==> src/rtl/mm_fetch_scheduler_if.sv <==
// Handshake bundle shared by the fetch scheduler, the input-RAM read
// controller and the fault-tolerant compute core.
interface mm_fetch_scheduler_if;
  logic       start;
  logic       row_done;
  logic       fetch_A;
  logic       fetch_B;
  logic       b_load;
  logic [5:0] b_row_idx;
  logic       a_valid;
  logic [5:0] a_row_idx;
  logic [1:0] pass_id;
  logic       busy;
  logic       finish;
  logic       err;

  // Scheduler side: consumes the job request and the core's row_done.
  modport master (
    input  start, row_done,
    output fetch_A, fetch_B, b_load, b_row_idx, a_valid, a_row_idx,
           pass_id, busy, finish, err
  );

  // RAM controller / core side.
  modport slave (
    output start, row_done,
    input  fetch_A, fetch_B, b_load, b_row_idx, a_valid, a_row_idx,
           pass_id, busy, finish, err
  );
endinterface

==> src/rtl/mm_fetch_scheduler.sv <==
// Job sequencer for one redundant matrix job: per pass it requests the
// B burst, captures N_ROWS B rows, then walks N_ROWS A rows plus one
// flush fetch, gated by the core's row_done. A watchdog aborts a stalled
// job with a sticky err flag.
module mm_fetch_scheduler #(
  parameter int N_ROWS       = 32,
  parameter int NUM_PASSES   = 3,
  parameter int RD_LAT       = 3,
  parameter int B_ROW_PERIOD = 6,
  parameter int TIMEOUT      = 255
) (
  input logic                  clk,
  input logic                  rst,
  mm_fetch_scheduler_if.master bus
);

  localparam int              WD_W      = $clog2(TIMEOUT + 1);
  localparam logic [5:0]      LAST_ROW  = 6'(N_ROWS - 1);
  localparam logic [1:0]      LAST_PASS = 2'(NUM_PASSES - 1);
  localparam logic [WD_W-1:0] WD_LIMIT  = WD_W'(TIMEOUT - 1);
  localparam logic [WD_W-1:0] WD_MAX    = WD_W'(TIMEOUT);
  localparam logic [WD_W-1:0] WD_ONE    = WD_W'(1);
  // Countdown reloads: the strobe is raised when the counter reaches 1 so
  // that it lands exactly RD_LAT / B_ROW_PERIOD cycles after its trigger.
  localparam logic [7:0]      LAT_LOAD   = 8'(RD_LAT - 1);
  localparam logic [7:0]      ROW_LOAD   = 8'(B_ROW_PERIOD - 1);
  localparam logic [7:0]      FLUSH_LOAD = 8'(RD_LAT);

  typedef enum logic [3:0] {
    IDLE,
    B_REQ,
    B_STREAM,
    A_REQ,
    A_LAT,
    A_WAIT,
    FLUSH,
    FLUSH_WAIT,
    PASS_END,
    DONE
  } state_t;

  state_t          state;
  logic [7:0]      lat_cnt;
  logic [WD_W-1:0] wd_cnt;
  logic            start_q;
  logic            start_qq;
  logic            start_edge;

  logic            fetch_a;
  logic            fetch_b;
  logic            b_load;
  logic [5:0]      b_row_idx;
  logic            a_valid;
  logic [5:0]      a_row_idx;
  logic [1:0]      pass_id;
  logic            busy;
  logic            finish;
  logic            err;

  // Register the start level and detect its rising edge one cycle later.
  always_ff @(posedge clk or posedge rst) begin
    if (rst) begin
      start_q  <= 1'b0;
      start_qq <= 1'b0;
    end else begin
      // NOTE: registers are updated with non-blocking assignments so every
      // flop samples the values present before the clock edge.
      start_q  <= bus.start;
      start_qq <= start_q;
    end
  end

  assign start_edge = start_q & ~start_qq;

  // Job FSM with registered strobes, indices, status and watchdog.
  always_ff @(posedge clk or posedge rst) begin
    if (rst) begin
      state     <= IDLE;
      lat_cnt   <= '0;
      wd_cnt    <= '0;
      fetch_a   <= 1'b0;
      fetch_b   <= 1'b0;
      b_load    <= 1'b0;
      b_row_idx <= '0;
      a_valid   <= 1'b0;
      a_row_idx <= '0;
      pass_id   <= '0;
      busy      <= 1'b0;
      finish    <= 1'b0;
      err       <= 1'b0;
    end else begin
      fetch_a <= 1'b0;
      fetch_b <= 1'b0;
      b_load  <= 1'b0;
      a_valid <= 1'b0;
      finish  <= 1'b0;

      unique case (state)
        IDLE: begin
          if (start_edge) begin
            state     <= B_REQ;
            fetch_b   <= 1'b1;
            busy      <= 1'b1;
            err       <= 1'b0;
            pass_id   <= '0;
            a_row_idx <= '0;
            b_row_idx <= '0;
          end
        end

        B_REQ: begin
          state     <= B_STREAM;
          lat_cnt   <= LAT_LOAD;
          b_row_idx <= '0;
        end

        B_STREAM: begin
          if (lat_cnt != 8'd0) begin
            lat_cnt <= lat_cnt - 8'd1;
            if (lat_cnt == 8'd1) b_load <= 1'b1;
          end else if (b_row_idx == LAST_ROW) begin
            state     <= A_REQ;
            fetch_a   <= 1'b1;
            a_row_idx <= '0;
          end else begin
            b_row_idx <= b_row_idx + 6'd1;
            lat_cnt   <= ROW_LOAD;
          end
        end

        A_REQ: begin
          state   <= A_LAT;
          lat_cnt <= LAT_LOAD;
        end

        A_LAT: begin
          lat_cnt <= lat_cnt - 8'd1;
          if (lat_cnt == 8'd1) begin
            state   <= A_WAIT;
            a_valid <= 1'b1;
            wd_cnt  <= '0;
          end
        end

        A_WAIT: begin
          if (bus.row_done) begin
            fetch_a <= 1'b1;
            if (a_row_idx == LAST_ROW) begin
              state <= FLUSH;
            end else begin
              state     <= A_REQ;
              a_row_idx <= a_row_idx + 6'd1;
            end
          end else if (wd_cnt == WD_LIMIT) begin
            wd_cnt <= WD_MAX;
            err    <= 1'b1;
            finish <= 1'b1;
            busy   <= 1'b0;
            state  <= DONE;
          end else if (wd_cnt != WD_MAX) begin
            wd_cnt <= wd_cnt + WD_ONE;
          end
        end

        FLUSH: begin
          state   <= FLUSH_WAIT;
          lat_cnt <= FLUSH_LOAD;
        end

        FLUSH_WAIT: begin
          lat_cnt <= lat_cnt - 8'd1;
          if (lat_cnt == 8'd1) state <= PASS_END;
        end

        PASS_END: begin
          if (pass_id != LAST_PASS) begin
            pass_id <= pass_id + 2'd1;
            fetch_b <= 1'b1;
            state   <= B_REQ;
          end else begin
            finish <= 1'b1;
            busy   <= 1'b0;
            state  <= DONE;
          end
        end

        DONE: begin
          state <= IDLE;
        end

        default: begin
          state <= IDLE;
        end
      endcase
    end
  end

  assign bus.fetch_A   = fetch_a;
  assign bus.fetch_B   = fetch_b;
  assign bus.b_load    = b_load;
  assign bus.b_row_idx = b_row_idx;
  assign bus.a_valid   = a_valid;
  assign bus.a_row_idx = a_row_idx;
  assign bus.pass_id   = pass_id;
  assign bus.busy      = busy;
  assign bus.finish    = finish;
  assign bus.err       = err;

endmodule

==> src/flat_wrapper.sv <==
// flat-port wrapper written by rule: the top's interface ports become plain ports
module mm_fetch_scheduler_flat 
#(
  parameter int N_ROWS       = 32,
  parameter int NUM_PASSES   = 3,
  parameter int RD_LAT       = 3,
  parameter int B_ROW_PERIOD = 6,
  parameter int TIMEOUT      = 255
)
  (clk, rst, bus_start, bus_row_done, bus_fetch_A, bus_fetch_B, bus_b_load, bus_b_row_idx, bus_a_valid, bus_a_row_idx, bus_pass_id, bus_busy, bus_finish, bus_err);
  mm_fetch_scheduler_if bus_i ();
  input logic clk;
  input logic rst;
  input wire logic [$bits(bus_i.start)-1:0] bus_start;
  input wire logic [$bits(bus_i.row_done)-1:0] bus_row_done;
  output wire logic [$bits(bus_i.fetch_A)-1:0] bus_fetch_A;
  output wire logic [$bits(bus_i.fetch_B)-1:0] bus_fetch_B;
  output wire logic [$bits(bus_i.b_load)-1:0] bus_b_load;
  output wire logic [$bits(bus_i.b_row_idx)-1:0] bus_b_row_idx;
  output wire logic [$bits(bus_i.a_valid)-1:0] bus_a_valid;
  output wire logic [$bits(bus_i.a_row_idx)-1:0] bus_a_row_idx;
  output wire logic [$bits(bus_i.pass_id)-1:0] bus_pass_id;
  output wire logic [$bits(bus_i.busy)-1:0] bus_busy;
  output wire logic [$bits(bus_i.finish)-1:0] bus_finish;
  output wire logic [$bits(bus_i.err)-1:0] bus_err;
  assign bus_i.start = bus_start;
  assign bus_i.row_done = bus_row_done;
  assign bus_fetch_A = bus_i.fetch_A;
  assign bus_fetch_B = bus_i.fetch_B;
  assign bus_b_load = bus_i.b_load;
  assign bus_b_row_idx = bus_i.b_row_idx;
  assign bus_a_valid = bus_i.a_valid;
  assign bus_a_row_idx = bus_i.a_row_idx;
  assign bus_pass_id = bus_i.pass_id;
  assign bus_busy = bus_i.busy;
  assign bus_finish = bus_i.finish;
  assign bus_err = bus_i.err;
  mm_fetch_scheduler #(.N_ROWS(N_ROWS), .NUM_PASSES(NUM_PASSES), .RD_LAT(RD_LAT), .B_ROW_PERIOD(B_ROW_PERIOD), .TIMEOUT(TIMEOUT)) u_core (.clk(clk), .rst(rst), .bus(bus_i));
endmodule
==> config.mk <==
export PLATFORM = asap7
export DESIGN_NAME = mm_fetch_scheduler_flat
export DESIGN_NICKNAME = d
export VERILOG_FILES = /design/src/rtl/mm_fetch_scheduler_if.sv /design/src/rtl/mm_fetch_scheduler.sv /design/src/flat_wrapper.sv
export SDC_FILE = /design/constraint.sdc
export NUM_CORES = 1
export LEC_CHECK = 0
export BUFFER_PORTS_ARGS = -buffer_cell BUFx2_ASAP7_75t_R
export CORE_UTILIZATION = 35
export CORNER = WC
export CTS_CLUSTER_DIAMETER = 30
export DETAILED_ROUTE_END_ITERATION = 10
export PLACE_DENSITY = 0.58
export SYNTH_ARGS = -nofsm -noshare
export SYNTH_HDL_FRONTEND = slang
export SYNTH_SLANG_ARGS = --single-unit
export TNS_END_PERCENT = 100
==> constraint.sdc <==
# times in ps, capacitances in fF
create_clock -name clk -period 950 [get_ports clk]
set_input_delay 190 -clock clk [delete_from_list [all_inputs] [get_ports clk]]
set_output_delay 190 -clock clk [all_outputs]
set_load 10 [all_outputs]
==> asap7_excerpts/config.mk <==
# From asap7/config.mk (excerpt)
# A value set with ?= is a default, which the design's own settings replace.
export DONT_USE_CELLS          = *x1p*_ASAP7* *xp*_ASAP7*
export DONT_USE_CELLS          += SDF* ICG*
export IO_PLACER_H             ?= M4
export IO_PLACER_V             ?= M5
export PLACE_DENSITY ?= 0.60
export MIN_ROUTING_LAYER       ?= M2
export MIN_CLK_ROUTING_LAYER   ?= M4
export MAX_ROUTING_LAYER       ?= M7
==> asap7_excerpts/tech.lef <==
# From asap7/lef/asap7_tech_1x_201209.lef (excerpt)
LAYER M1
  TYPE ROUTING ;
  DIRECTION VERTICAL ;
  PITCH 0.036 ;
  WIDTH 0.018 ;
END M1
LAYER M2
  TYPE ROUTING ;
  DIRECTION HORIZONTAL ;
  WIDTH 0.018 ;
  PITCH 0.045 0.036 ;
END M2
LAYER M3
  TYPE ROUTING ;
  DIRECTION VERTICAL ;
  PITCH 0.036 ;
  WIDTH 0.018 ;
END M3
LAYER M4
  TYPE ROUTING ;
  DIRECTION HORIZONTAL ;
  PITCH 0.048 ;
  WIDTH 0.024 ;
END M4
LAYER M5
  TYPE ROUTING ;
  DIRECTION VERTICAL ;
  PITCH 0.048 ;
  WIDTH 0.024 ;
END M5
LAYER M6
  TYPE ROUTING ;
  DIRECTION HORIZONTAL ;
  PITCH 0.064 ;
  WIDTH 0.032 ;
END M6
LAYER M7
  TYPE ROUTING ;
  DIRECTION VERTICAL ;
  PITCH 0.064 ;
  WIDTH 0.032 ;
  TYPE ROUTING ;
  DIRECTION VERTICAL ;
END M7
# From asap7/lef/asap7sc7p5t_28_R_1x_220121a.lef (excerpt)
SITE asap7sc7p5t
  CLASS CORE ;
  SIZE 0.054 BY 0.270 ;
END asap7sc7p5t
==> asap7_excerpts/setRC.tcl <==
# From asap7/setRC.tcl (excerpt)
# kohm/um and fF/um, for estimates until the routed wires are extracted.
set_layer_rc -layer M2 -resistance 4.62311E-02 -capacitance 1.84542E-01
set_layer_rc -layer M3 -resistance 3.63251E-02 -capacitance 1.53955E-01
set_layer_rc -layer M4 -resistance 2.03083E-02 -capacitance 1.89434E-01
set_layer_rc -layer M5 -resistance 1.93005E-02 -capacitance 1.71593E-01
set_layer_rc -layer M6 -resistance 1.18619E-02 -capacitance 1.76146E-01
set_layer_rc -layer M7 -resistance 1.25311E-02 -capacitance 1.47030E-01
set_wire_rc -signal -resistance 3.23151E-02 -capacitance 1.73323E-01
set_wire_rc -clock -resistance 5.13971E-02 -capacitance 1.44549E-01
==> asap7_excerpts/cells.lib <==
/* Parts of the Liberty data used for synthesis and timing (excerpt, values as in the source).
   Cells: for some kinds of gate, the type with the most instances after synthesis. Some cells of
   the worst setup path after layout are included. Some of that path's arcs have their delay table,
   with only the index points near the path's slews and loads. Of an arc's conditions, only those
   that set its delay on the path are kept. Further tables are examples, with their first few index
   points only. Units and nominal conditions, the same in each file, are given once. Other cells,
   attributes and tables are omitted. */
/* asap7/lib/NLDM/asap7sc7p5t_AO_RVT_SS_nldm_211120.lib.gz */
library (asap7sc7p5t_AO_RVT_SS_nldm_211120) {
  delay_model : table_lookup;
  capacitive_load_unit (1,ff);
  leakage_power_unit : "1pW";
  time_unit : "1ps";
  voltage_unit : "1V";
  input_threshold_pct_fall : 50;
  input_threshold_pct_rise : 50;
  nom_temperature : 100;
  nom_voltage : 0.63;
  output_threshold_pct_fall : 50;
  output_threshold_pct_rise : 50;
  slew_lower_threshold_pct_fall : 10;
  slew_lower_threshold_pct_rise : 10;
  slew_upper_threshold_pct_fall : 90;
  slew_upper_threshold_pct_rise : 90;
  operating_conditions (PVT_0P63V_100C) {
    process : 1;
    temperature : 100;
    voltage : 0.63;
  }
  lu_table_template (delay_template_7x7_x1) {
    variable_1 : input_net_transition;
    variable_2 : total_output_net_capacitance;
  }
  cell (AO21x1_ASAP7_75t_R) {
    area : 0.08748;
    leakage_power () {
      value : 1595.57;
    }
    pin (Y) {
      direction : output;
      function : "(A1 * A2) + (B)";
      max_capacitance : 46.08;
      timing () {
        related_pin : "B";
        timing_sense : positive_unate;
        timing_type : combinational;
        when : "(!A1 * A2)";
        cell_rise (delay_template_7x7_x1) {
          index_1 ("20, 40");
          index_2 ("0.72, 1.44");
          values ( \
            "25.0036, 29.9268", \
            "30.6768, 35.6699" \
          );
        }
      }
    }
    pin (A1) {
      direction : input;
      capacitance : 0.514506;
    }
    pin (A2) {
      direction : input;
      capacitance : 0.528252;
    }
    pin (B) {
      direction : input;
      capacitance : 0.529141;
    }
  }
  cell (AO22x1_ASAP7_75t_R) {
    area : 0.13122;
    pin (Y) {
      direction : output;
      function : "(A1 * A2) + (B1 * B2)";
      max_capacitance : 46.08;
      timing () {
        related_pin : "A2";
        timing_sense : positive_unate;
        timing_type : combinational;
        when : "(A1 * !B1 * B2)";
        cell_rise (delay_template_7x7_x1) {
          index_1 ("80, 160, 320");
          index_2 ("2.88, 5.76, 11.52");
          values ( \
            "68.7619, 87.7498, 124.839", \
            "83.6239, 102.693, 140.012", \
            "104.402, 123.631, 160.815" \
          );
        }
      }
    }
    pin (A1) {
      direction : input;
      capacitance : 0.347415;
    }
    pin (A2) {
      direction : input;
      capacitance : 0.380679;
    }
    pin (B1) {
      direction : input;
      capacitance : 0.36981;
    }
    pin (B2) {
      direction : input;
      capacitance : 0.395381;
    }
  }
}
/* asap7/lib/NLDM/asap7sc7p5t_INVBUF_RVT_SS_nldm_220122.lib.gz */
library (asap7sc7p5t_INVBUF_RVT_SS_nldm_211120) {
  lu_table_template (delay_template_7x7_x1) {
    variable_1 : input_net_transition;
    variable_2 : total_output_net_capacitance;
  }
  cell (INVx1_ASAP7_75t_R) {
    area : 0.04374;
    leakage_power () {
      value : 707.158;
    }
    pin (Y) {
      direction : output;
      function : "!A";
      max_capacitance : 46.08;
      timing () {
        related_pin : "A";
        timing_sense : negative_unate;
        timing_type : combinational;
        cell_rise (delay_template_7x7_x1) {
          index_1 ("40, 80, 160, 320");
          index_2 ("2.88, 5.76, 11.52");
          values ( \
            "36.9058, 55.3468, 92.0173", \
            "49.924, 70.5385, 107.323", \
            "67.3146, 96.2208, 137.845", \
            "89.6068, 130.32, 188.379" \
          );
        }
      }
    }
    pin (A) {
      direction : input;
      capacitance : 0.578766;
    }
  }
}
/* asap7/lib/NLDM/asap7sc7p5t_SEQ_RVT_SS_nldm_220123.lib */
library (asap7sc7p5t_SEQ_RVT_SS_nldm_220123) {
  lu_table_template (delay_template_7x7) {
    variable_1 : input_net_transition;
    variable_2 : total_output_net_capacitance;
  }
  power_lut_template (passive_power_template_7x1) {
    variable_1 : input_transition_time;
  }
  cell (DFFASRHQNx1_ASAP7_75t_R) {
    area : 0.37908;
    leakage_power () {
      value : 4004.39;
    }
    pin (QN) {
      direction : output;
      function : "IQN";
      max_capacitance : 46.08;
      timing () {
        related_pin : "CLK";
        timing_sense : non_unate;
        timing_type : rising_edge;
        cell_fall (delay_template_7x7) {
          index_1 ("20, 40, 80");
          index_2 ("5.76, 11.52");
          values ( \
            "129.978, 162.66", \
            "136.878, 169.595", \
            "147.952, 180.674" \
          );
        }
      }
    }
    pin (CLK) {
      direction : input;
      capacitance : 0.433982;
      internal_power () {
        when : "(!D * !RESETN * !SETN * !QN)";
        rise_power (passive_power_template_7x1) {
          index_1 ("5, 10");
          values ( \
            "0.212268, 0.210696" \
          );
        }
      }
    }
    pin (D) {
      direction : input;
      capacitance : 0.527811;
    }
    pin (RESETN) {
      direction : input;
      capacitance : 0.704025;
    }
    pin (SETN) {
      direction : input;
      capacitance : 1.02641;
    }
    ff (IQN,IQNN) {
      clear : "!SETN";
      clocked_on : "CLK";
      next_state : "!D";
      preset : "!RESETN";
    }
  }
}
/* asap7/lib/NLDM/asap7sc7p5t_SIMPLE_RVT_SS_nldm_211120.lib.gz */
library (asap7sc7p5t_SIMPLE_RVT_SS_nldm_211120) {
  lu_table_template (delay_template_7x7_x1) {
    variable_1 : input_net_transition;
    variable_2 : total_output_net_capacitance;
  }
  cell (AND5x1_ASAP7_75t_R) {
    area : 0.11664;
    pin (Y) {
      direction : output;
      function : "(A * B * C * D * E)";
      max_capacitance : 368.64;
      timing () {
        related_pin : "C";
        timing_sense : positive_unate;
        timing_type : combinational;
        cell_rise (delay_template_7x7_x1) {
          index_1 ("80, 160");
          index_2 ("5.76, 11.52");
          values ( \
            "104.149, 141.918", \
            "116.25, 154.541" \
          );
        }
      }
    }
    pin (A) {
      direction : input;
      capacitance : 0.481024;
    }
    pin (B) {
      direction : input;
      capacitance : 0.433086;
    }
    pin (C) {
      direction : input;
      capacitance : 0.431762;
    }
    pin (D) {
      direction : input;
      capacitance : 0.431474;
    }
    pin (E) {
      direction : input;
      capacitance : 0.469494;
    }
  }
}
### The excerpt's cells in the synthesized netlist

Cells by type:

| cell type | number | area of all instances (um^2) |
|---|---|---|
| INVx1 | 46 | 2.012 |
| DFFASRHQNx1 | 43 | 16.300 |
| AO21x1 | 22 | 1.925 |
| AND5x1 | 5 | 0.583 |
| AO22x1 | 3 | 0.394 |
| types not in the excerpt (31) | 184 | 19.231 |
| all cells | 303 | 40.445 |

### Cell delays on the worst setup path of the routed design

Loads are pin plus wire capacitance. Wire resistance can move a delay away from a plain table lookup.

| launch | value |
|---|---|
| kind | reg2reg |
| launch clock arrival | 81.7 ps |

Arc by arc:

| cell type | arc | transitions | wire delay to the input (ps) | input transition (ps) | fanout | load capacitance (fF) | cell delay (ps) |
|---|---|---|---|---|---|---|---|
| DFFASRHQNx1 | CLK->QN | rise->fall | 0.0 | 38.9 | 15 | 11.08 | 166.2 |
| INVx1 | A->Y | fall->rise | 1.2 | 142.0 | 6 | 3.92 | 73.0 |
| AND4x1 | D->Y | rise->rise | 0.2 | 93.6 | 17 | 13.20 | 141.0 |
| AO22x1 | A2->Y | rise->rise | 2.0 | 207.3 | 11 | 9.32 | 131.3 |
| AND5x1 | C->Y | rise->rise | 1.0 | 147.1 | 1 | 0.60 | 80.1 |
| AO21x1 | B->Y | rise->rise | 0.0 | 26.5 | 1 | 0.57 | 25.8 |

| end of the path | value |
|---|---|
| arrival time | 703.5 ps |
| required time | 1,006.5 ps |
| path slack | 303.0 ps |

==> run summary <==
status -> finished, final reports clean
Net Switching -> 0.112 mW
port bufs -> 24
worst-margin pin slew -> 240 ps
# rows -> 39
first-pass GRT wire length -> 1.26 mm
pin count of the biggest net entering global routing -> 29
Fin Hold WS -> 81.9 ps
Yosys warning count -> 1
minimum clock period -> 647 ps
Peak Freq -> 1550 MHz
Int Pwr -> 0.120 mW
synthesized flop and latch total -> 43
core box area -> 113 sq um
Worst Hold Class -> flop to flop
Final HPWL DP -> 566 um
switching share of total power -> 48.2%
post-synth cell types -> 36
post_cts resized -> 0
sequential power share -> 29.9%
Post-Place Worst Slack -> 312 ps
post-synthesis compound-gate area fraction -> 24.7%
placed cells -> 427
main combinational cell family by area after synthesis -> simple AND/OR/NAND/NOR gates
adder-cell share of the synthesized area -> 0%
Max Slew Vio Count -> 0
Worst Path Arrival -> 703 ps
Crit. End Element -> flop
final core utilization -> 40.3%
Hold Buf Count CTS -> 0
design area -> 45.4 sq um
Vias/cell -> 6.88
DRC -> 0
XOR/XNOR Fraction of Synth Area -> 0.397%
share of cells above drive strength 1 -> 21.8%
Hold Startpoint -> u_core.bus.a_row_idx[5]
I/O Pins -> 25
RePlAce Congestion -> 0.555
Setup WS post-layout -> 303 ps
Non-Filler Instances -> 435
post-synthesis cell area -> 40.4 sq um
Clock Skew -> 5.81 ps
Final setup violation count -> 0
GRT Total Usage -> 5.78%
setup TNS -> 0 ps
combinational share of power -> 60.2%
Reg2Reg Setup Slack -> 303 ps
most frequent cells in the layout -> INVx1 (45), DFFASRHQNx1 (43), TIEHIx1 (43)
wire length on M4 -> 67 um
Routed WL -> 775 um
CTS clk-pin slew, worst paths -> 39 ps
Seq/Total Area, Yosys -> 40.3%
Max Cap Violations -> 0
kind of critical path -> flop to flop
Cell Pwr Density -> 5120 nW/um^2
M2 wire length -> 329 um
Die Wd -> 12.7 um
vias in the first global route -> 2588
Hold Vio Cnt, Final -> 0
fin crit share -> 68.1%
worst setup path start -> u_core.state[2]
DR WL M3 -> 362 um
Via Count -> 2993
launching element type of the critical path -> flop
Post-Synthesis Cells -> 303
# diodes -> 0
grt ovf -> 0
clk sinks -> 43
most common cell after layout, fill and taps aside -> INVx1
Initial Util -> 35.9%
height of the chip -> 12.7 um
Total Die Area -> 163 sq um
area share of and/or/nand/nor cells after synthesis -> 24.7%
CTS tree -> done
syn_area_per_cell -> 0.133 sq um
critical-path maximum fanout -> 17
Placed Instance Area -> 44.7 sq um
Clock Tree Buf Depth -> 2
clock root buffer -> BUFx4
detailed-route wire length per cell -> 1.78 um
H-tree lvl count -> 2
RSZ-0062 raised after global routing -> no
final layout net count -> 360
critical path required time -> 1007 ps
total power -> 0.232 mW
power share of the clock group -> 9.9%
worst r2r src -> u_core.state[2]
Pleak -> 416 nW
peak supply drop -> 0.00164 V
DRT iter0 DRCs -> 111
CTS Buf Count -> 5
clock network latency to the later pin of the worst-skew pair -> 83 ps
setup repair bufs after CTS -> 0
Pre-antenna DRT Iters -> 2
P&R area growth vs syn -> 12.2%
relative slew slack -> 24.9%
Antenna Nets Post-Route -> 0
==> sequential cells by signal (all words and copies together) (netlist names), 2 cells and up <==
name,cells
u_core.bus.a_row_idx,6
u_core.bus.b_row_idx,6
u_core.bus.pass_id,2
u_core.lat_cnt,8
u_core.state,4
u_core.wd_cnt,8
==> logic make-up after synthesis <==
group / Yosys count
AND/OR/NAND/NOR: 104
AO/OA/AOI/OAI: 84
buffers and inverters: 70
flip-flops: 43
XOR/XNOR: 1
other: 1
==> metal layers <==
metal	up-vias	global-route usage (%)	share of wire, %
M7	-	0	0
M6	0	0	0
M5	0	1.30	2.2
M4	16	1.55	8.6
M3	161	10.7	47
M2	1679	14.8	42
M1	1137	-	-
==> layout make-up <==
class,count,area (sq um)
fill,578,67.2
multi-input combinational,189,20.2
sequential,43,16.3
tap,78,2.27
inverter,49,2.22
tie,43,1.88
timing repair buffer,25,1.82
clock buffer,6,0.583
clock inverter,2,0.146
==> cell usage after synthesis <==
| cell | n | area share [%] |
|---|---|---|
| OR4x1 | 7 | 1.8 |
| NOR3x1 | 2 | 0.79 |
| AO222x2 | 1 | 0.43 |
| OR3x1 | 17 | 3.7 |
| OA21x2 | 10 | 2.5 |
| TIEHIx1 | 1 | 0.11 |
| OR5x1 | 7 | 2.0 |
| BUFx2 | 11 | 2.0 |
| NAND2x1 | 20 | 4.3 |
| OA31x2 | 1 | 0.54 |
| AO33x2 | 1 | 0.36 |
| AO31x2 | 2 | 1.2 |
| AO211x2 | 2 | 1.2 |
| AOI21x1 | 7 | 2.0 |
| DFFASRHQNx1 | 43 | 40 |
| OAI21x1 | 8 | 2.3 |
| NOR2x1 | 9 | 1.9 |
| AND3x1 | 12 | 2.6 |
| BUFx4f | 2 | 0.58 |
| INVx2 | 2 | 0.29 |
| BUFx3 | 8 | 1.7 |
| AND2x2 | 10 | 2.2 |
| AO21x1 | 22 | 4.8 |
| AND4x1 | 11 | 2.8 |
| INVx1 | 46 | 5.0 |
| INVx3 | 1 | 0.18 |
| XNOR2x2 | 1 | 0.40 |
| AO22x1 | 3 | 0.97 |
| OR2x2 | 2 | 0.43 |
| OA211x2 | 11 | 3.2 |
| AOI22x1 | 2 | 0.72 |
| AO32x1 | 6 | 1.7 |
| AND5x1 | 5 | 1.4 |
| OAI22x1 | 7 | 2.5 |
| NAND3x1 | 2 | 0.79 |
| AO221x1 | 1 | 0.36 |
==> power groups by stage <==
stage | logic, mW | registers (mW) | clock network, mW
2_1_floorplan | 0.137 | 0.0609 | 0
3_3_place_gp | 0.139 | 0.0700 | 0
3_5_place_dp | 0.140 | 0.0702 | 0
4_1_cts | 0.140 | 0.0693 | 0.0235
5_1_grt | 0.147 | 0.0709 | 0.0247
6_report | 0.140 | 0.0695 | 0.0229
==> worst max-delay path, cell delays in order (launching register included) <==
cell and delay, ps:
DFFASRHQNx1 166, INVx1 73, AND4x1 141, AO22x1 131, AND5x1 80, AO21x1 26
==> worst paths after layout <==
check                                          end  cells past startpoint
max                               u_core.wd_cnt[5]                      5
min                        u_core.bus.a_row_idx[5]                      1
max reg2reg                       u_core.wd_cnt[5]                      5
min reg2reg                u_core.bus.a_row_idx[5]                      1
max in group asynchronous    u_core.bus.pass_id[0]                      3
min in group asynchronous       u_core.bus.a_valid                      2
Note: power is estimated with default switching activity, not from simulation.
